===== config.mk =====
export PLATFORM = ihp-sg13g2
export DESIGN_NAME = cla_seq_adder
export DESIGN_NICKNAME = d
export VERILOG_FILES = /design/src/rtl/cla_seq_adder.sv
export SDC_FILE = /design/constraint.sdc
export NUM_CORES = 1
export LEC_CHECK = 0
export BUFFER_PORTS_ARGS = -buffer_cell sg13g2_buf_1
export CORE_MARGIN = 20
export CORE_UTILIZATION = 51
export CTS_BUF_LIST = sg13g2_buf_16
export CTS_CLUSTER_DIAMETER = 120
export CTS_CLUSTER_SIZE = 5
export DETAILED_ROUTE_END_ITERATION = 16
export PLACE_DENSITY = 0.78
export SLEW_MARGIN = 25
export SYNTH_ARGS = -nofsm -noshare
export SYNTH_HDL_FRONTEND = slang
export SYNTH_SLANG_ARGS = --single-unit

===== constraint.sdc =====
create_clock -name i_clk -period 1.3 [get_ports i_clk]
set_input_delay 0.195 -clock i_clk [delete_from_list [all_inputs] [get_ports i_clk]]
set_output_delay 0.195 -clock i_clk [all_outputs]
set_load 0.005 [all_outputs]

===== src/rtl/cla_seq_adder.sv =====
// cla_seq_adder: multi-cycle carry-lookahead adder/subtractor.
//
// Each RUN cycle resolves one GROUP-bit slice of the operands. A two-level
// lookahead network computes the slice's carries, and the group carry-out is
// registered for the next slice. A full operation takes NG = WIDTH/GROUP
// cycles. Valid/ready handshakes are used on both the operand and result sides.
//
// Ports:
//   i_clk        rising-edge clock
//   i_rst        synchronous reset, active-high
//   i_in_valid   operands present on i_a/i_b/i_cin/i_sub
//   o_in_ready   block can accept operands this cycle
//   i_a, i_b     operands (WIDTH bits)
//   i_cin        carry-in, ignored when i_sub=1
//   i_sub        1: a - b, 0: a + b + cin
//   o_out_valid  result held on o_sum/o_cout/o_ovf
//   i_out_ready  consumer takes the result this cycle
//   o_sum        result (WIDTH bits)
//   o_cout       carry out of MSB (subtract: 1 = no borrow)
//   o_ovf        signed overflow
//   o_busy       high while slices are being resolved

module cla_seq_adder #(
    parameter int unsigned WIDTH = 16,
    parameter int unsigned GROUP = 4
) (
    input  logic             i_clk,
    input  logic             i_rst,
    input  logic             i_in_valid,
    output logic             o_in_ready,
    input  logic [WIDTH-1:0] i_a,
    input  logic [WIDTH-1:0] i_b,
    input  logic             i_cin,
    input  logic             i_sub,
    output logic             o_out_valid,
    input  logic             i_out_ready,
    output logic [WIDTH-1:0] o_sum,
    output logic             o_cout,
    output logic             o_ovf,
    output logic             o_busy
);

    localparam int unsigned NG = WIDTH / GROUP;
    localparam int unsigned CW = (NG > 1) ? $clog2(NG) : 1;
    localparam logic [WIDTH-1:0] SliceMask = WIDTH'({GROUP{1'b1}});

    generate
        if (((WIDTH % GROUP) != 0) || (GROUP < 2)) begin : g_param_check
            $fatal(1, "cla_seq_adder: WIDTH must be a multiple of GROUP and GROUP must be >= 2");
        end
    endgenerate

    typedef enum logic [1:0] {
        StIdle,
        StRun,
        StDone
    } state_e;

    state_e           r_state, w_state_nxt;
    logic [WIDTH-1:0] r_a, w_a_nxt;
    logic [WIDTH-1:0] r_b, w_b_nxt;
    logic [WIDTH-1:0] r_sum, w_sum_nxt;
    logic             r_carry, w_carry_nxt;
    logic             r_cout, w_cout_nxt;
    logic             r_ovf, w_ovf_nxt;
    logic [CW-1:0]    r_cnt, w_cnt_nxt;

    logic             w_accept;
    logic             w_last;
    int unsigned      w_shift;
    logic [GROUP-1:0] w_a_slice;
    logic [GROUP-1:0] w_b_slice;
    logic [GROUP-1:0] w_g;
    logic [GROUP-1:0] w_p;
    logic [GROUP:0]   w_c;
    logic [GROUP-1:0] w_sum_slice;
    logic             w_term;
    logic             w_prod;

    // Slice selection: bit offset of the slice currently being resolved.
    always_comb begin
        w_shift   = 32'(r_cnt) * GROUP;
        w_a_slice = GROUP'(r_a >> w_shift);
        w_b_slice = GROUP'(r_b >> w_shift);
        w_g       = w_a_slice & w_b_slice;
        w_p       = w_a_slice ^ w_b_slice;
        w_last    = (r_cnt == CW'(NG - 1));
    end

    // Flattened lookahead: every c[i+1] is an independent sum of products
    //   g[i] | p[i]g[i-1] | ... | p[i]..p[1]g[0] | p[i]..p[0]c[0]
    // so no carry depends on another computed carry.
    always_comb begin
        w_c    = '0;
        w_term = 1'b0;
        w_prod = 1'b0;
        w_c[0] = r_carry;
        for (int i = 0; i < GROUP; i++) begin
            w_term = r_carry;
            for (int m = 0; m <= i; m++) begin
                w_term = w_term & w_p[m];
            end
            for (int j = 0; j <= i; j++) begin
                w_prod = w_g[j];
                for (int m = j + 1; m <= i; m++) begin
                    w_prod = w_prod & w_p[m];
                end
                w_term = w_term | w_prod;
            end
            w_c[i+1] = w_term;
        end
        w_sum_slice = w_p ^ w_c[GROUP-1:0];
    end

    // Next-state and handshake logic.
    always_comb begin
        w_state_nxt = r_state;
        w_a_nxt     = r_a;
        w_b_nxt     = r_b;
        w_sum_nxt   = r_sum;
        w_carry_nxt = r_carry;
        w_cout_nxt  = r_cout;
        w_ovf_nxt   = r_ovf;
        w_cnt_nxt   = r_cnt;

        o_in_ready  = (r_state == StIdle) || ((r_state == StDone) && i_out_ready);
        w_accept    = i_in_valid && o_in_ready;

        case (r_state)
            StIdle: begin
                // Loading handled below, shared with back-to-back accept.
            end
            StRun: begin
                w_sum_nxt   = (r_sum & ~(SliceMask << w_shift)) |
                              (WIDTH'(w_sum_slice) << w_shift);
                w_carry_nxt = w_c[GROUP];
                w_cnt_nxt   = r_cnt + 1'b1;
                if (w_last) begin
                    w_cout_nxt  = w_c[GROUP];
                    // Carry into the MSB differs from carry out => signed overflow.
                    w_ovf_nxt   = w_c[GROUP] ^ w_c[GROUP-1];
                    w_state_nxt = StDone;
                end
            end
            StDone: begin
                if (i_out_ready) begin
                    w_state_nxt = StIdle;
                end
            end
            default: begin
                w_state_nxt = StIdle;
            end
        endcase

        // Accept is only possible in IDLE or on a DONE transfer.
        if (w_accept) begin
            w_a_nxt     = i_a;
            // Subtraction as a + ~b + 1; i_cin is ignored in that case.
            w_b_nxt     = i_sub ? ~i_b : i_b;
            w_carry_nxt = i_sub | i_cin;
            w_cnt_nxt   = '0;
            w_state_nxt = StRun;
        end
    end

    always_ff @(posedge i_clk) begin
        if (i_rst) begin
            r_state <= StIdle;
            r_a     <= '0;
            r_b     <= '0;
            r_sum   <= '0;
            r_carry <= 1'b0;
            r_cout  <= 1'b0;
            r_ovf   <= 1'b0;
            r_cnt   <= '0;
        end else begin
            r_state <= w_state_nxt;
            r_a     <= w_a_nxt;
            r_b     <= w_b_nxt;
            r_sum   <= w_sum_nxt;
            r_carry <= w_carry_nxt;
            r_cout  <= w_cout_nxt;
            r_ovf   <= w_ovf_nxt;
            r_cnt   <= w_cnt_nxt;
        end
    end

    // Outputs come straight from registers, so they cannot glitch in DONE.
    assign o_out_valid = (r_state == StDone);
    assign o_busy      = (r_state == StRun);
    assign o_sum       = r_sum;
    assign o_cout      = r_cout;
    assign o_ovf       = r_ovf;

endmodule


===== ihp-sg13g2_excerpts/config.mk =====
# Some lines of ihp-sg13g2/config.mk
# A value set with ?= is a default, which the design's own settings replace.
export DONT_USE_CELLS += \
sg13g2_lgcp_1 \
sg13g2_sighold \
sg13g2_slgcp_1 \
sg13g2_dfrbp_2
export MIN_ROUTING_LAYER    ?= Metal2
export MAX_ROUTING_LAYER    ?= Metal5

===== ihp-sg13g2_excerpts/tech.lef =====
# Some lines of ihp-sg13g2/lef/sg13g2_tech.lef
LAYER Metal1
  TYPE ROUTING ;
  DIRECTION HORIZONTAL ;
  PITCH 0.42 ;
  WIDTH 0.16 ;
END Metal1
LAYER Metal2
  TYPE ROUTING ;
  DIRECTION VERTICAL ;
  PITCH 0.48 ;
  WIDTH 0.20 ;
END Metal2
LAYER Metal3
  TYPE ROUTING ;
  DIRECTION HORIZONTAL ;
  PITCH 0.42 ;
  WIDTH 0.20 ;
END Metal3
LAYER Metal4
  TYPE ROUTING ;
  DIRECTION VERTICAL ;
  PITCH 0.48 ;
  WIDTH 0.20 ;
END Metal4
LAYER Metal5
  TYPE ROUTING ;
  DIRECTION HORIZONTAL ;
  PITCH 0.42 ;
  WIDTH 0.20 ;
END Metal5
# Some lines of ihp-sg13g2/lef/sg13g2_stdcell.lef
SITE CoreSite
  CLASS CORE ;
  SIZE 0.48 BY 3.78 ;
END CoreSite

===== ihp-sg13g2_excerpts/setRC.tcl =====
# Some lines of ihp-sg13g2/setRC.tcl
# kohm/um and pF/um, for estimates until the routed wires are extracted.
set_layer_rc -layer Metal2 -resistance 2.53519E-03 -capacitance 1.69121E-04
set_layer_rc -layer Metal3 -resistance 1.54329E-03 -capacitance 1.82832E-04
set_layer_rc -layer Metal4 -resistance 6.31424E-04 -capacitance 1.66454E-04
set_layer_rc -layer Metal5 -resistance 6.84051E-04 -capacitance 8.57431E-05
set_wire_rc -signal -resistance 2.07259E-03 -capacitance 1.73072E-04
set_wire_rc -clock -resistance 2.48603E-03 -capacitance 1.44812E-04

===== ihp-sg13g2_excerpts/cells.lib =====
/* Parts of the Liberty data used for synthesis and timing (excerpt, values as in the source). It
   holds, for a selection of cell families, the type with the most instances after synthesis (run
   1). Some cells of the worst setup path after synthesis (run 1) are included. Some of that path's
   arcs have their delay table, in full. Of an arc's conditions, only those that set its delay on
   the path are kept. Everything else is left out. */
/* ihp-sg13g2/lib/sg13g2_stdcell_typ_1p20V_25C.lib */
library (sg13g2_stdcell_typ_1p20V_25C) {
  delay_model : table_lookup;
  capacitive_load_unit (1,pf);
  leakage_power_unit : "1pW";
  time_unit : "1ns";
  voltage_unit : "1V";
  nom_temperature : 25;
  nom_voltage : 1.2;
  operating_conditions (sg13g2_stdcell_typ_1p20V_25C) {
    process : 1;
    temperature : 25;
    voltage : 1.2;
  }
  lu_table_template (TIMING_DELAY_7x7ds1) {
    variable_1 : input_net_transition;
    variable_2 : total_output_net_capacitance;
  }
  cell (sg13g2_a21oi_1) {
    area : 9.072;
    cell_leakage_power : 114.477;
    pin (Y) {
      direction : "output";
      function : "!((A1*A2)+B1)";
      max_capacitance : 0.3;
    }
    pin (A1) {
      direction : "input";
      capacitance : 0.00301392;
    }
    pin (A2) {
      direction : "input";
      capacitance : 0.00304949;
    }
    pin (B1) {
      direction : "input";
      capacitance : 0.00287829;
    }
  }
  cell (sg13g2_a221oi_1) {
    area : 14.5152;
    pin (Y) {
      direction : "output";
      function : "!((A1*A2)+(B1*B2)+C1)";
      max_capacitance : 0.3;
      timing () {
        related_pin : "B2";
        timing_sense : negative_unate;
        timing_type : combinational;
        when : "(A1 * !A2 * B1 * !C1)";
        cell_rise (TIMING_DELAY_7x7ds1) {
          index_1 ("0.0186, 0.0966, 0.174, 0.3294, 0.6408, 1.263, 2.5074");
          index_2 ("0.001, 0.0234, 0.039, 0.0648, 0.108, 0.18, 0.3");
          values ( \
            "0.107336, 0.3069, 0.444153, 0.670791, 1.05023, 1.68157, 2.73412", \
            "0.136267, 0.33759, 0.475176, 0.70241, 1.08132, 1.71433, 2.76564", \
            "0.157489, 0.364341, 0.502094, 0.729024, 1.10886, 1.74051, 2.79396", \
            "0.190059, 0.415989, 0.55627, 0.784059, 1.16386, 1.79589, 2.8489", \
            "0.23475, 0.5061, 0.657984, 0.894278, 1.27707, 1.90975, 2.9628", \
            "0.292029, 0.639331, 0.81966, 1.08393, 1.48967, 2.13348, 3.18669", \
            "0.375875, 0.83052, 1.06028, 1.38107, 1.84952, 2.54799, 3.6347" \
          );
        }
      }
    }
    pin (A1) {
      direction : "input";
      capacitance : 0.00296655;
    }
    pin (A2) {
      direction : "input";
      capacitance : 0.00300247;
    }
    pin (B1) {
      direction : "input";
      capacitance : 0.00292453;
    }
    pin (B2) {
      direction : "input";
      capacitance : 0.00302059;
    }
    pin (C1) {
      direction : "input";
      capacitance : 0.0028559;
    }
  }
  cell (sg13g2_dfrbpq_1) {
    area : 48.9888;
    cell_leakage_power : 510.516;
    pin (Q) {
      direction : "output";
      function : "IQ";
      max_capacitance : 0.3;
    }
    pin (CLK) {
      direction : "input";
      capacitance : 0.00276968;
    }
    pin (D) {
      direction : "input";
      capacitance : 0.00141962;
    }
    pin (RESET_B) {
      direction : "input";
      capacitance : 0.00508666;
    }
    ff (IQ,IQN) {
      clear : "RESET_B'";
      clocked_on : "CLK";
      next_state : "D";
    }
  }
  cell (sg13g2_nand2_1) {
    area : 7.2576;
    cell_leakage_power : 81.2456;
    pin (Y) {
      direction : "output";
      function : "!(A*B)";
      max_capacitance : 0.3;
    }
    pin (A) {
      direction : "input";
      capacitance : 0.00288593;
    }
    pin (B) {
      direction : "input";
      capacitance : 0.00297812;
    }
  }
  cell (sg13g2_nor2_1) {
    area : 7.2576;
    cell_leakage_power : 82.9235;
    pin (Y) {
      direction : "output";
      function : "!(A+B)";
      max_capacitance : 0.3;
    }
    pin (A) {
      direction : "input";
      capacitance : 0.00304068;
    }
    pin (B) {
      direction : "input";
      capacitance : 0.00291906;
    }
  }
  cell (sg13g2_xnor2_1) {
    area : 14.5152;
    pin (Y) {
      direction : "output";
      function : "!(A^B)";
      max_capacitance : 0.3;
      timing () {
        related_pin : "A";
        timing_sense : positive_unate;
        timing_type : combinational;
        when : "B";
        cell_fall (TIMING_DELAY_7x7ds1) {
          index_1 ("0.0186, 0.0966, 0.174, 0.3294, 0.6408, 1.263, 2.5074");
          index_2 ("0.001, 0.0234, 0.039, 0.0648, 0.108, 0.18, 0.3");
          values ( \
            "0.071193, 0.16795, 0.232227, 0.338121, 0.51493, 0.809684, 1.30039", \
            "0.106734, 0.203694, 0.26812, 0.374088, 0.551458, 0.84564, 1.33683", \
            "0.130174, 0.227612, 0.291968, 0.397946, 0.575111, 0.869976, 1.36067", \
            "0.163839, 0.262362, 0.326809, 0.43271, 0.609731, 0.904456, 1.39557", \
            "0.210486, 0.31224, 0.376005, 0.482153, 0.658833, 0.953468, 1.44452", \
            "0.269102, 0.378545, 0.442499, 0.54727, 0.723865, 1.01858, 1.50942", \
            "0.341313, 0.465667, 0.529794, 0.635591, 0.811128, 1.10565, 1.59615" \
          );
        }
      }
    }
    pin (A) {
      direction : "input";
      capacitance : 0.00562179;
    }
    pin (B) {
      direction : "input";
      capacitance : 0.00508831;
    }
  }
  cell (sg13g2_xor2_1) {
    area : 14.5152;
    cell_leakage_power : 184.817;
    pin (X) {
      direction : "output";
      function : "(A^B)";
      max_capacitance : 0.3;
    }
    pin (A) {
      direction : "input";
      capacitance : 0.00574527;
    }
    pin (B) {
      direction : "input";
      capacitance : 0.00513561;
    }
  }
}

## Word-level counts from Yosys, hierarchy flattened

Cells that the tools add are included.

- Add/sub/neg operators: 1
- Equality and inequality tests: 8
- Shifts and indexed selects: 4
- Multiplexer cells: 7
- Bitwise operators: 30
- Reduce and logical (&&, ||, !) cells: 9

Operators with widths:

| operator | count |
|---|---|
| NOT 16 bit | 2 |
| >> shifter 16 x 4 -> 4 bit | 2 |
| bitwise AND 16 bit | 1 |
| two-way mux 16 bit | 1 |
| OR 16 bit | 1 |
| left shift 4 x 4 -> 16 bit | 1 |
| left shift 4 x 4 -> 16 bit (first input constant) | 1 |
| OR 1 bit | 11 |
| bitwise AND 1 bit | 10 |
| bitwise XOR 4 bit | 2 |
| inequality test 3 x 1 -> 1 bit (second input constant) | 2 |
| case mux 2 bit (3 select lines) | 1 |
| AND reduction 3 bit | 2 |
| bitwise AND 4 bit | 1 |
| == test 2 bit (second input constant) | 2 |
| two-way mux 2 bit | 2 |
| inequality test 2 x 1 -> 1 bit (second input constant) | 2 |
| two-way mux 1 bit | 3 |
| adder 2 x 1 -> 2 bit (second input constant) | 1 |
| == test 2 x 1 -> 1 bit (second input constant) | 1 |
| logical AND 1 bit | 2 |
| zero test 2 bit | 1 |
| inequality test 2 bit (second input constant) | 1 |
| AND reduction 2 bit | 1 |
| 5 further kinds | 5 |

- Register bits after elaboration: 55
- Bits of input ports: 38
- Output and inout bits: 21

## Depth between registers and ports, before layout

Gate-level depths: netlist (run 1).

- Word-level depth: 12
- Mapped depth: 9
- Depth with buffers taken out: 6

## Worst setup path after synthesis (run 1)

OpenSTA, ideal clock, no wires.

- Path type: reg-to-reg
- Start point: reg r_cnt[0]
- End point: reg r_sum[3] (netlist: o_sum[3])
- Library setup time: 123 ps
- Arrival time: 1265 ps
- Slack: -88 ps
- Stages on the path, launching flop included: 7
- Clock period less this slack: 1388 ps
- Cells stage by stage: dfrbpq_1 > buf_16 > mux4_1 > xnor2_1 > a221oi_1 > nand4_1 > mux2_1

- Word-level cells in the longest chain between the ends: 11

Ends and longest elaborated chain:

| what | line | text |
|---|---|---|
| start: declaration | 66 | `logic [CW-1:0] r_cnt, w_cnt_nxt;` |
| start signal: assignment | 184 | `r_cnt <= w_cnt_nxt;` |
| >> shifter 16 x 4 -> 4 bit, on equally long branches | 83, 84 |  |
| bitwise XOR 4 bit | 86 | `w_p = w_a_slice ^ w_b_slice;` |
| bitwise AND 1 bit (3 in series) | 101 | `w_term = w_term & w_p[m];` |
| OR 1 bit (3 in series) | 108 | `w_term = w_term \| w_prod;` |
| bitwise XOR 4 bit | 112 | `w_sum_slice = w_p ^ w_c[GROUP-1:0];` |
| left shift 4 x 4 -> 16 bit | 135 | `(WIDTH'(w_sum_slice) << w_shift);` |
| OR 16 bit (*) | 134 | `w_sum_nxt = (r_sum & ~(SliceMask << w_shift)) \|` |
| end signal: assignment | 180 | `r_sum <= w_sum_nxt;` |
| end: declaration | 62 | `logic [WIDTH-1:0] r_sum, w_sum_nxt;` |

Every way passes the cells marked *; elsewhere a longest branch is shown, timed or not.
A chain may end at the register's enable or synchronous reset.

## Worst setup path in the final report (run 1)

- Start point: reg r_cnt[0]
- End point: reg r_sum[7] (netlist: o_sum[7])

Same word-level chain as after synthesis.

## Cells and area after synthesis (run 1), for the excerpt's cell types

Cells by type:

| cell | count | total area (sq um) |
|---|---|---|
| dfrbpq_1 | 55 | 2694.4 |
| nand2_1 | 54 | 391.9 |
| nor2_1 | 45 | 326.6 |
| a21oi_1 | 39 | 353.8 |
| xor2_1 | 17 | 246.8 |
| xnor2_1 | 7 | 101.6 |
| a221oi_1 | 2 | 29.0 |
| other types (26) | 108 | 1362.6 |
| total | 327 | 5506.7 |

## Worst setup path after synthesis (run 1), arc by arc

OpenSTA, ideal clock, no wires.

- Path type: reg-to-reg
- Clock arrival at the launching flip-flop: 0.0000 ns

Arc by arc:

| cell | arc | transitions | input slew (ns) | load capacitance (pF) | cell delay (ns) |
|---|---|---|---|---|---|
| dfrbpq_1 | CLK->Q | rise->rise | 0.0000 | 0.0173 | 0.1948 |
| buf_16 | A->X | rise->rise | 0.0798 | 0.0665 | 0.0987 |
| mux4_1 | S0->X | rise->fall | 0.0329 | 0.0227 | 0.2804 |
| xnor2_1 | A->Y | fall->fall | 0.0986 | 0.0180 | 0.1807 |
| a221oi_1 | B2->Y | fall->rise | 0.1271 | 0.0031 | 0.1639 |
| nand4_1 | D->Y | rise->fall | 0.1152 | 0.0112 | 0.1959 |
| mux2_1 | A1->X | fall->fall | 0.1611 | 0.0014 | 0.1502 |

- Arrival time: 1.2645 ns
- Required time: 1.1766 ns
- Slack: -0.0879 ns

==> results of run 1 <==
timing repair:
action,in CTS,in global routing
endpoints found under the hold margin,0,0
gates cloned,0,0
setup buffers,2,6
setup endpoints to repair,15,19
resized for setup,5,18
pin swaps,3,10
how the worst min path moves through the flow:
stage / cells past startpoint / from / to
after floorplan: 2 / r_a[4]$_SDFFE_PP0P_ / r_a[4]$_SDFFE_PP0P_
after global placement: 2 / o_sum[9]$_SDFFE_PP0P_ / o_sum[9]$_SDFFE_PP0P_
after detailed placement: 2 / o_sum[14]$_SDFFE_PP0P_ / o_sum[14]$_SDFFE_PP0P_
after CTS: 3 / i_a[7] / r_a[7]$_SDFFE_PP0P_
after global routing: 3 / i_a[4] / r_a[4]$_SDFFE_PP0P_
final: 3 / i_a[2] / r_a[2]$_SDFFE_PP0P_
stage by stage:
step | utilization (%) | cells
2_1_floorplan | - | 381
3_3_place_gp | 64.5 | 470
3_5_place_dp | 64.5 | 470
4_1_cts | 69.2 | 488
5_1_grt | 70.1 | 490
6_report | 70.1 | 490
layer usage:
metal	track usage, %	part of all wire, %
Metal5	0	0
Metal2	19.3	56
Metal3	10.7	41
Metal4	0.183	3.0
layout make-up:
type                    instances  area (um2)
clock buffers                   9         408
multi-input cells             243        2580
repair buffers                115         991
clock inverters                 7        38.1
tie cells                      55         399
flip-flops and latches         55        2700
fillers                       472        3050
inverters                       6        32.7
worst max-delay path: stages (launching register included):
cell      delay, ns
dfrbpq_2       0.20
buf_8          0.09
mux4_1         0.25
buf_1          0.09
xor2_1         0.12
nor2_1         0.06
a221oi_1       0.16
nand4_1        0.14
buf_2          0.12
mux2_1         0.11
sequential cells by signal, indices dropped and copies added (netlist names):
register,flops
o_ovf,1
r_b,16
o_sum,16
r_state,2
r_carry,1
r_cnt,2
r_a,16
o_cout,1
power breakdown:
group,switching (mW),internal [mW]
Sequential,0.0333,2.41
Clock,0.485,1.02
Combinational,0.277,0.243
Total,0.795,3.67
layout by cell type, fill, tap and decap left out:
master	count
nand2b_1	4
buf_8	7
and4_1	1
buf_16	9
nand3b_1	2
nor2_1	43
dfrbpq_1	54
xnor2_1	7
or3_1	1
buf_1	91
mux2_1	5
or2_2	1
inv_1	13
tiehi	55
nor3_2	1
a22oi_1	1
or2_1	3
nor4_2	1
a21o_1	3
nor2_2	3
nor3_1	21
buf_4	2
or4_1	1
a21oi_1	32
buf_2	15
nand3_1	6
a21oi_2	7
a221oi_1	2
xor2_1	17
nor2b_1	7
and2_1	2
dfrbpq_2	1
nand2_1	50
o21ai_1	2
nor4_1	4
and3_1	1
nand2_2	4
nand4_1	3
mux4_1	8
logic make-up after synthesis:
| logic type | after synthesis | synth area share (%) |
|---|---|---|
| AO/OA/AOI/OAI | 47 | 8.17 |
| XOR/XNOR | 24 | 6.33 |
| buffers and inverters | 28 | 5.40 |
| flip-flops | 55 | 48.9 |
| multiplexers | 13 | 7.18 |
| other | 1 | 0.132 |
| AND/OR/NAND/NOR | 159 | 23.9 |
==> summary.txt, run 1 <==
die width: 144 um
Avg Inst Size Synth: 16.8 um2
setup TNS: -0.920 ns
diodes inserted: 0
nets@finish: 523
share of post-route cells with drive strength above 1: 10.4%
max-fanout violation count: 0
Global Route Usage Sum: 7.29%
Synth top area share: 48.9%
wire length of the first global-routing pass: 16.8 mm
HPWL Detailed: 8.51 mm
Hold Fails Final Rpt: 0
CTS buffer count: 9
Worst setup EP type: flip-flop
row cnt: 26
most instantiated library cell after synthesis: dfrbpq_1
Initial Utilization: 54.0%
First-pass DRT Iterations: 4
Setup CP Type: flip-flop to flip-flop
Ys Warns: 1
clk slew on worst S/H paths: 0.02 ns
design area: 7140 um2
Port-buffer cells: 58
Worst-Margin Slew: 0.241 ns
Max IR drop VDD: 0.0130 V
hold slack: 0.201 ns
Leak Pwr: 235 nW
CP startpoint: r_cnt[0]$_SDFFE_PP0P_
Top FF cell, synth: dfrbpq_1
Synth area leader: dfrbpq_1
Placed Area: 6570 um2
setup ws final: -0.149 ns
outcome: finished, violations left
#FFs+latches synth: 55
clock buffer depth: 2
crit path DAT: 1.49 ns
Max-slew headroom: 90.4%
reg-to-reg endpoint: o_sum[7]$_SDFFE_PP0P_
post-route ant nets: 0
Final min period: 1.45 ns
initial antenna violation count: 0
area grow syn2layout: 29.7%
vias post-DR: 2,595
Max Freq: 0.690 GHz
total power: 4.47 mW
H-tree levels: 3
R2R depth: 9
Gate Count Post-Synth: 327
CTS tree: built
FF-to-FF Start: r_cnt[0]$_SDFFE_PP0P_
I/O pins: 59
violated checks: negative setup slack
Seq/Total Area, Yosys: 48.9%
GR Overflow Total: 0
library cells used by synthesis: 33
setup violators final: 11
worst slack at placement: -0.0963 ns
synth top area cells: dfrbpq_1 (49%), nand2_1 (7.1%), a21oi_1 (6.4%), nor2_1 (5.9%), mux4_1 (5.5%)
Critical Path End: o_sum[7]$_SDFFE_PP0P_
clk root buf: buf_16
MaxCap Viol Count: 0
top post-synthesis cells by count: dfrbpq_1 (55), nand2_1 (54), nor2_1 (45)
via/cell ratio: 5.30
clk sinks: 55
Setup crit start kind: flip-flop
DR DRC count: 0
Final period util: 111%
wire length on Metal3: 4.41 mm
Final Max Slew Viols: 0
routed length on Metal2: 6.14 mm
hold buffers post-CTS: 0
# Taps: 0
RSZ-0062 raised after global routing: yes
core area: 10,200 um2
vias in the first global route: 2,661
DR iter-0 viols: 102
largest net degree at the start of global routing: 9
die height: 144 um
worst reg2reg setup slack: -0.15 ns
gpl congestion: 0.510
DR WL/cell: 22.2 um
Max FO, Critical Path: 4
WL Metal4: 325 um
PD cells: 626 nW/um2
critical path required time: 1.34 ns
die area: 20,700 um2
worst-skew pair later-pin latency: 0.16 ns
worst clock skew: 0.00277 ns
Cell Area, Synth: 5510 um2
HP Class: primary input to flip-flop
WL final: 10.9 mm
Power figures use the tool's default switching activity.
==> run 2: changes to the inputs <==
--- a/config.mk
+++ b/config.mk
@@ -7,12 +7,12 @@
 export LEC_CHECK = 0
 export BUFFER_PORTS_ARGS = -buffer_cell sg13g2_buf_1
 export CORE_MARGIN = 20
-export CORE_UTILIZATION = 51
+export CORE_UTILIZATION = 61
 export CTS_BUF_LIST = sg13g2_buf_16
 export CTS_CLUSTER_DIAMETER = 120
 export CTS_CLUSTER_SIZE = 5
 export DETAILED_ROUTE_END_ITERATION = 16
-export PLACE_DENSITY = 0.78
+export PLACE_DENSITY = 0.88
 export SLEW_MARGIN = 25
 export SYNTH_ARGS = -nofsm -noshare
 export SYNTH_HDL_FRONTEND = slang
==> constraint.sdc (replaced) <==
create_clock -name i_clk -period 1.8 [get_ports i_clk]
set_input_delay 0.27 -clock i_clk [delete_from_list [all_inputs] [get_ports i_clk]]
set_output_delay 0.27 -clock i_clk [all_outputs]
set_load 0.005 [all_outputs]
==> run 2 against run 1 <==
The flow now finishes without violations. Combinational power is 40% lower. Core utilization is 8.0 points higher. Clock-buffer cell count stayed put. Sequential share of layout area is 2.4 points higher. Total power is 30% lower. Worst hold slack better by 0.075 ns. Register-to-register slack better by 0.22 ns. Die area is 12% lower. Critical path type unchanged. Critical endpoint is now o_sum[15]$_SDFFE_PP0P_. Largest cell class unchanged.
==> summary.txt, run 2 (synthesis gave the netlist of run 1 again) <==
outcome: complete, no violations
via/cell ratio: 5.53 (+4.4%)
GR Overflow Total: 0 (unchanged)
CTS buffer count: 9 (unchanged)
MaxCap Viol Count: 0 (unchanged)
largest net degree at the start of global routing: 9 (unchanged)
row cnt: 24 (-7.7%)
Setup CP Type: flip-flop to flip-flop
H-tree levels: 3 (unchanged)
Hold Crit Depth: 3 (unchanged)
initial antenna violation count: 0 (unchanged)
Setup crit start kind: flip-flop
FF-to-FF Start: r_cnt[0]$_SDFFE_PP0P_
Global Route Usage Sum: 7.97% (+0.68 points)
post-route ant nets: 0 (unchanged)
WL Metal4: 357 um (+9.8%)
Worst setup EP type: flip-flop
clk root buf: buf_16
wire length on Metal3: 4.15 mm (-5.9%)
vias post-DR: 2,522 (-2.8%)
die width: 135 um (-6.2%)
total power: 3.14 mW (-30%)
diodes inserted: 0 (unchanged)
clock buffer depth: 2 (unchanged)
Leak Pwr: 159 nW (-32%)
core area: 8580 um2 (-16%)
most frequent cells in the layout: buf_1 (84), dfrbpq_1 (55), tiehi (55)
Endpoint, Worst Hold: r_a[15]$_SDFFE_PP0P_
wire length of the first global-routing pass: 16.1 mm (-3.8%)
die height: 135 um (-6.2%)
worst reg2reg setup slack: 0.07 ns (+0.22 ns)
PD cells: 469 nW/um2 (-25%)
HPWL Detailed: 8.12 mm (-4.5%)
First-pass DRT Iterations: 4 (unchanged)
Final Util: 78.2% (+8.0 points)
Max FO, Critical Path: 7 (+3)
routed length on Metal2: 5.64 mm (-8.2%)
die area: 18,200 um2 (-12%)
max-fanout violation count: 0 (unchanged)
post_cts resized: 0 (-5)
Final period util: 96.0% (-15 points)
crit path DAT: 1.78 ns (+0.29 ns)
share of post-route cells with drive strength above 1: 3.29% (-7.1 points)
Initial Utilization: 64.2% (+10 points)
worst clock skew: 0.00766 ns (+0.00489 ns)
reg-to-reg endpoint: o_sum[15]$_SDFFE_PP0P_
setup violators final: 0 (-11)
Final min period: 1.73 ns (+0.279 ns)
Hold Fails Final Rpt: 0 (unchanged)
nets@finish: 495 (-5.4%)
Max-slew headroom: 82.8% (-7.6 points)
Worst-Margin Slew: 0.432 ns (+0.192 ns)
R2R depth: 8 (-1)
gpl congestion: 0.508 (-0.39%)
Final Max Slew Viols: 0 (unchanged)
clk sinks: 55 (unchanged)
DR DRC count: 0 (unchanged)
Max Freq: 0.579 GHz (-16%)
CTS tree: built
area grow syn2layout: 21.7%
# Taps: 0 (unchanged)
Fillers: 349 (-26%)
clk slew on worst S/H paths: 0.02 ns (about the same)
Port-buffer cells: 58 (unchanged)
worst-skew pair later-pin latency: 0.17 ns (about the same)
DR iter-0 viols: 155 (+52%)
Max IR drop VDD: 0.00387 V (-70%)
RSZ-0062 raised after global routing: no
I/O pins: 59 (unchanged)
critical path required time: 1.85 ns (+0.51 ns)
DR WL/cell: 22.3 um (+0.30%)
Finished Layout Cells: 456 (-6.9%)
setup TNS: 0 ns (+0.920 ns)
WL final: 10.2 mm (-6.7%)
DP Cell Count: 445 (-5.3%)
Hold Crit Start: i_a[15]
vias in the first global route: 2,575 (-3.2%)
commonest non-fill, non-tap cell in the layout: buf_1
HP Class: primary input to flip-flop
## run 2: how the worst max path moves through the flow
stage                             end                  start  slack, ns
2_1_floorplan   o_sum[3]$_SDFFE_PP0P_  r_cnt[0]$_SDFFE_PP0P_       0.41
3_3_place_gp   o_sum[11]$_SDFFE_PP0P_  r_cnt[0]$_SDFFE_PP0P_       0.15
3_5_place_dp   o_sum[15]$_SDFFE_PP0P_  r_cnt[0]$_SDFFE_PP0P_       0.07
4_1_cts        o_sum[15]$_SDFFE_PP0P_  r_cnt[0]$_SDFFE_PP0P_       0.06
5_1_grt         o_sum[3]$_SDFFE_PP0P_  r_cnt[0]$_SDFFE_PP0P_     0.0004
6_report       o_sum[15]$_SDFFE_PP0P_  r_cnt[0]$_SDFFE_PP0P_       0.07
## run 2: repair_timing
item | 4_1_cts | 5_1_grt
setup endpoints to repair | 0 | 4
hold buffers | 0 | 0
setup buffers | 0 | 1
## run 2: through the flow
stage	setup slack, ns	cell area (um2)	hold WS [ns]
2_1_floorplan	0.412	5900	0.277
3_3_place_gp	0.148	6280	0.285
3_5_place_dp	0.0736	6280	0.289
4_1_cts	0.0647	6690	0.265
5_1_grt	0.000419	6700	0.266
6_report	0.0721	6700	0.276
## run 2: final cells by class
class	count	area, um2	area share (%)
Clock buffer	9	408	6.09
Clock inverter	1	5.44	0.0812
Inverter	6	32.7	0.487
Multi-Input combinational cell	243	2510	37.4
Sequential cell	55	2690	40.2
Tie cell	55	399	5.95
Timing Repair Buffer	87	657	9.80
## run 2: where the power goes
part / switching, mW / internal [mW] / total, mW
Sequential: 0.0272 / 1.74 / 1.77
Combinational: 0.178 / 0.136 / 0.314
Clock: 0.336 / 0.728 / 1.06
Total: 0.541 / 2.60 / 3.14
## run 2: metal layers
layer   global-route usage [%]  vias to the layer above  share of wire [%]
Metal1                       -                     1363                  -
Metal2                    21.7                     1097                 56
Metal3                    11.3                       60                 41
Metal4                   0.210                        2                3.5
Metal5                       0                        -              0.059
## run 2: worst max-delay path, stage by stage (launching register included)
cell	delay, ns
dfrbpq_1	0.31
buf_8	0.16
mux4_1	0.31
xnor2_1	0.23
nor4_1	0.11
o21ai_1	0.12
nand4_1	0.14
buf_4	0.12
mux2_1	0.11
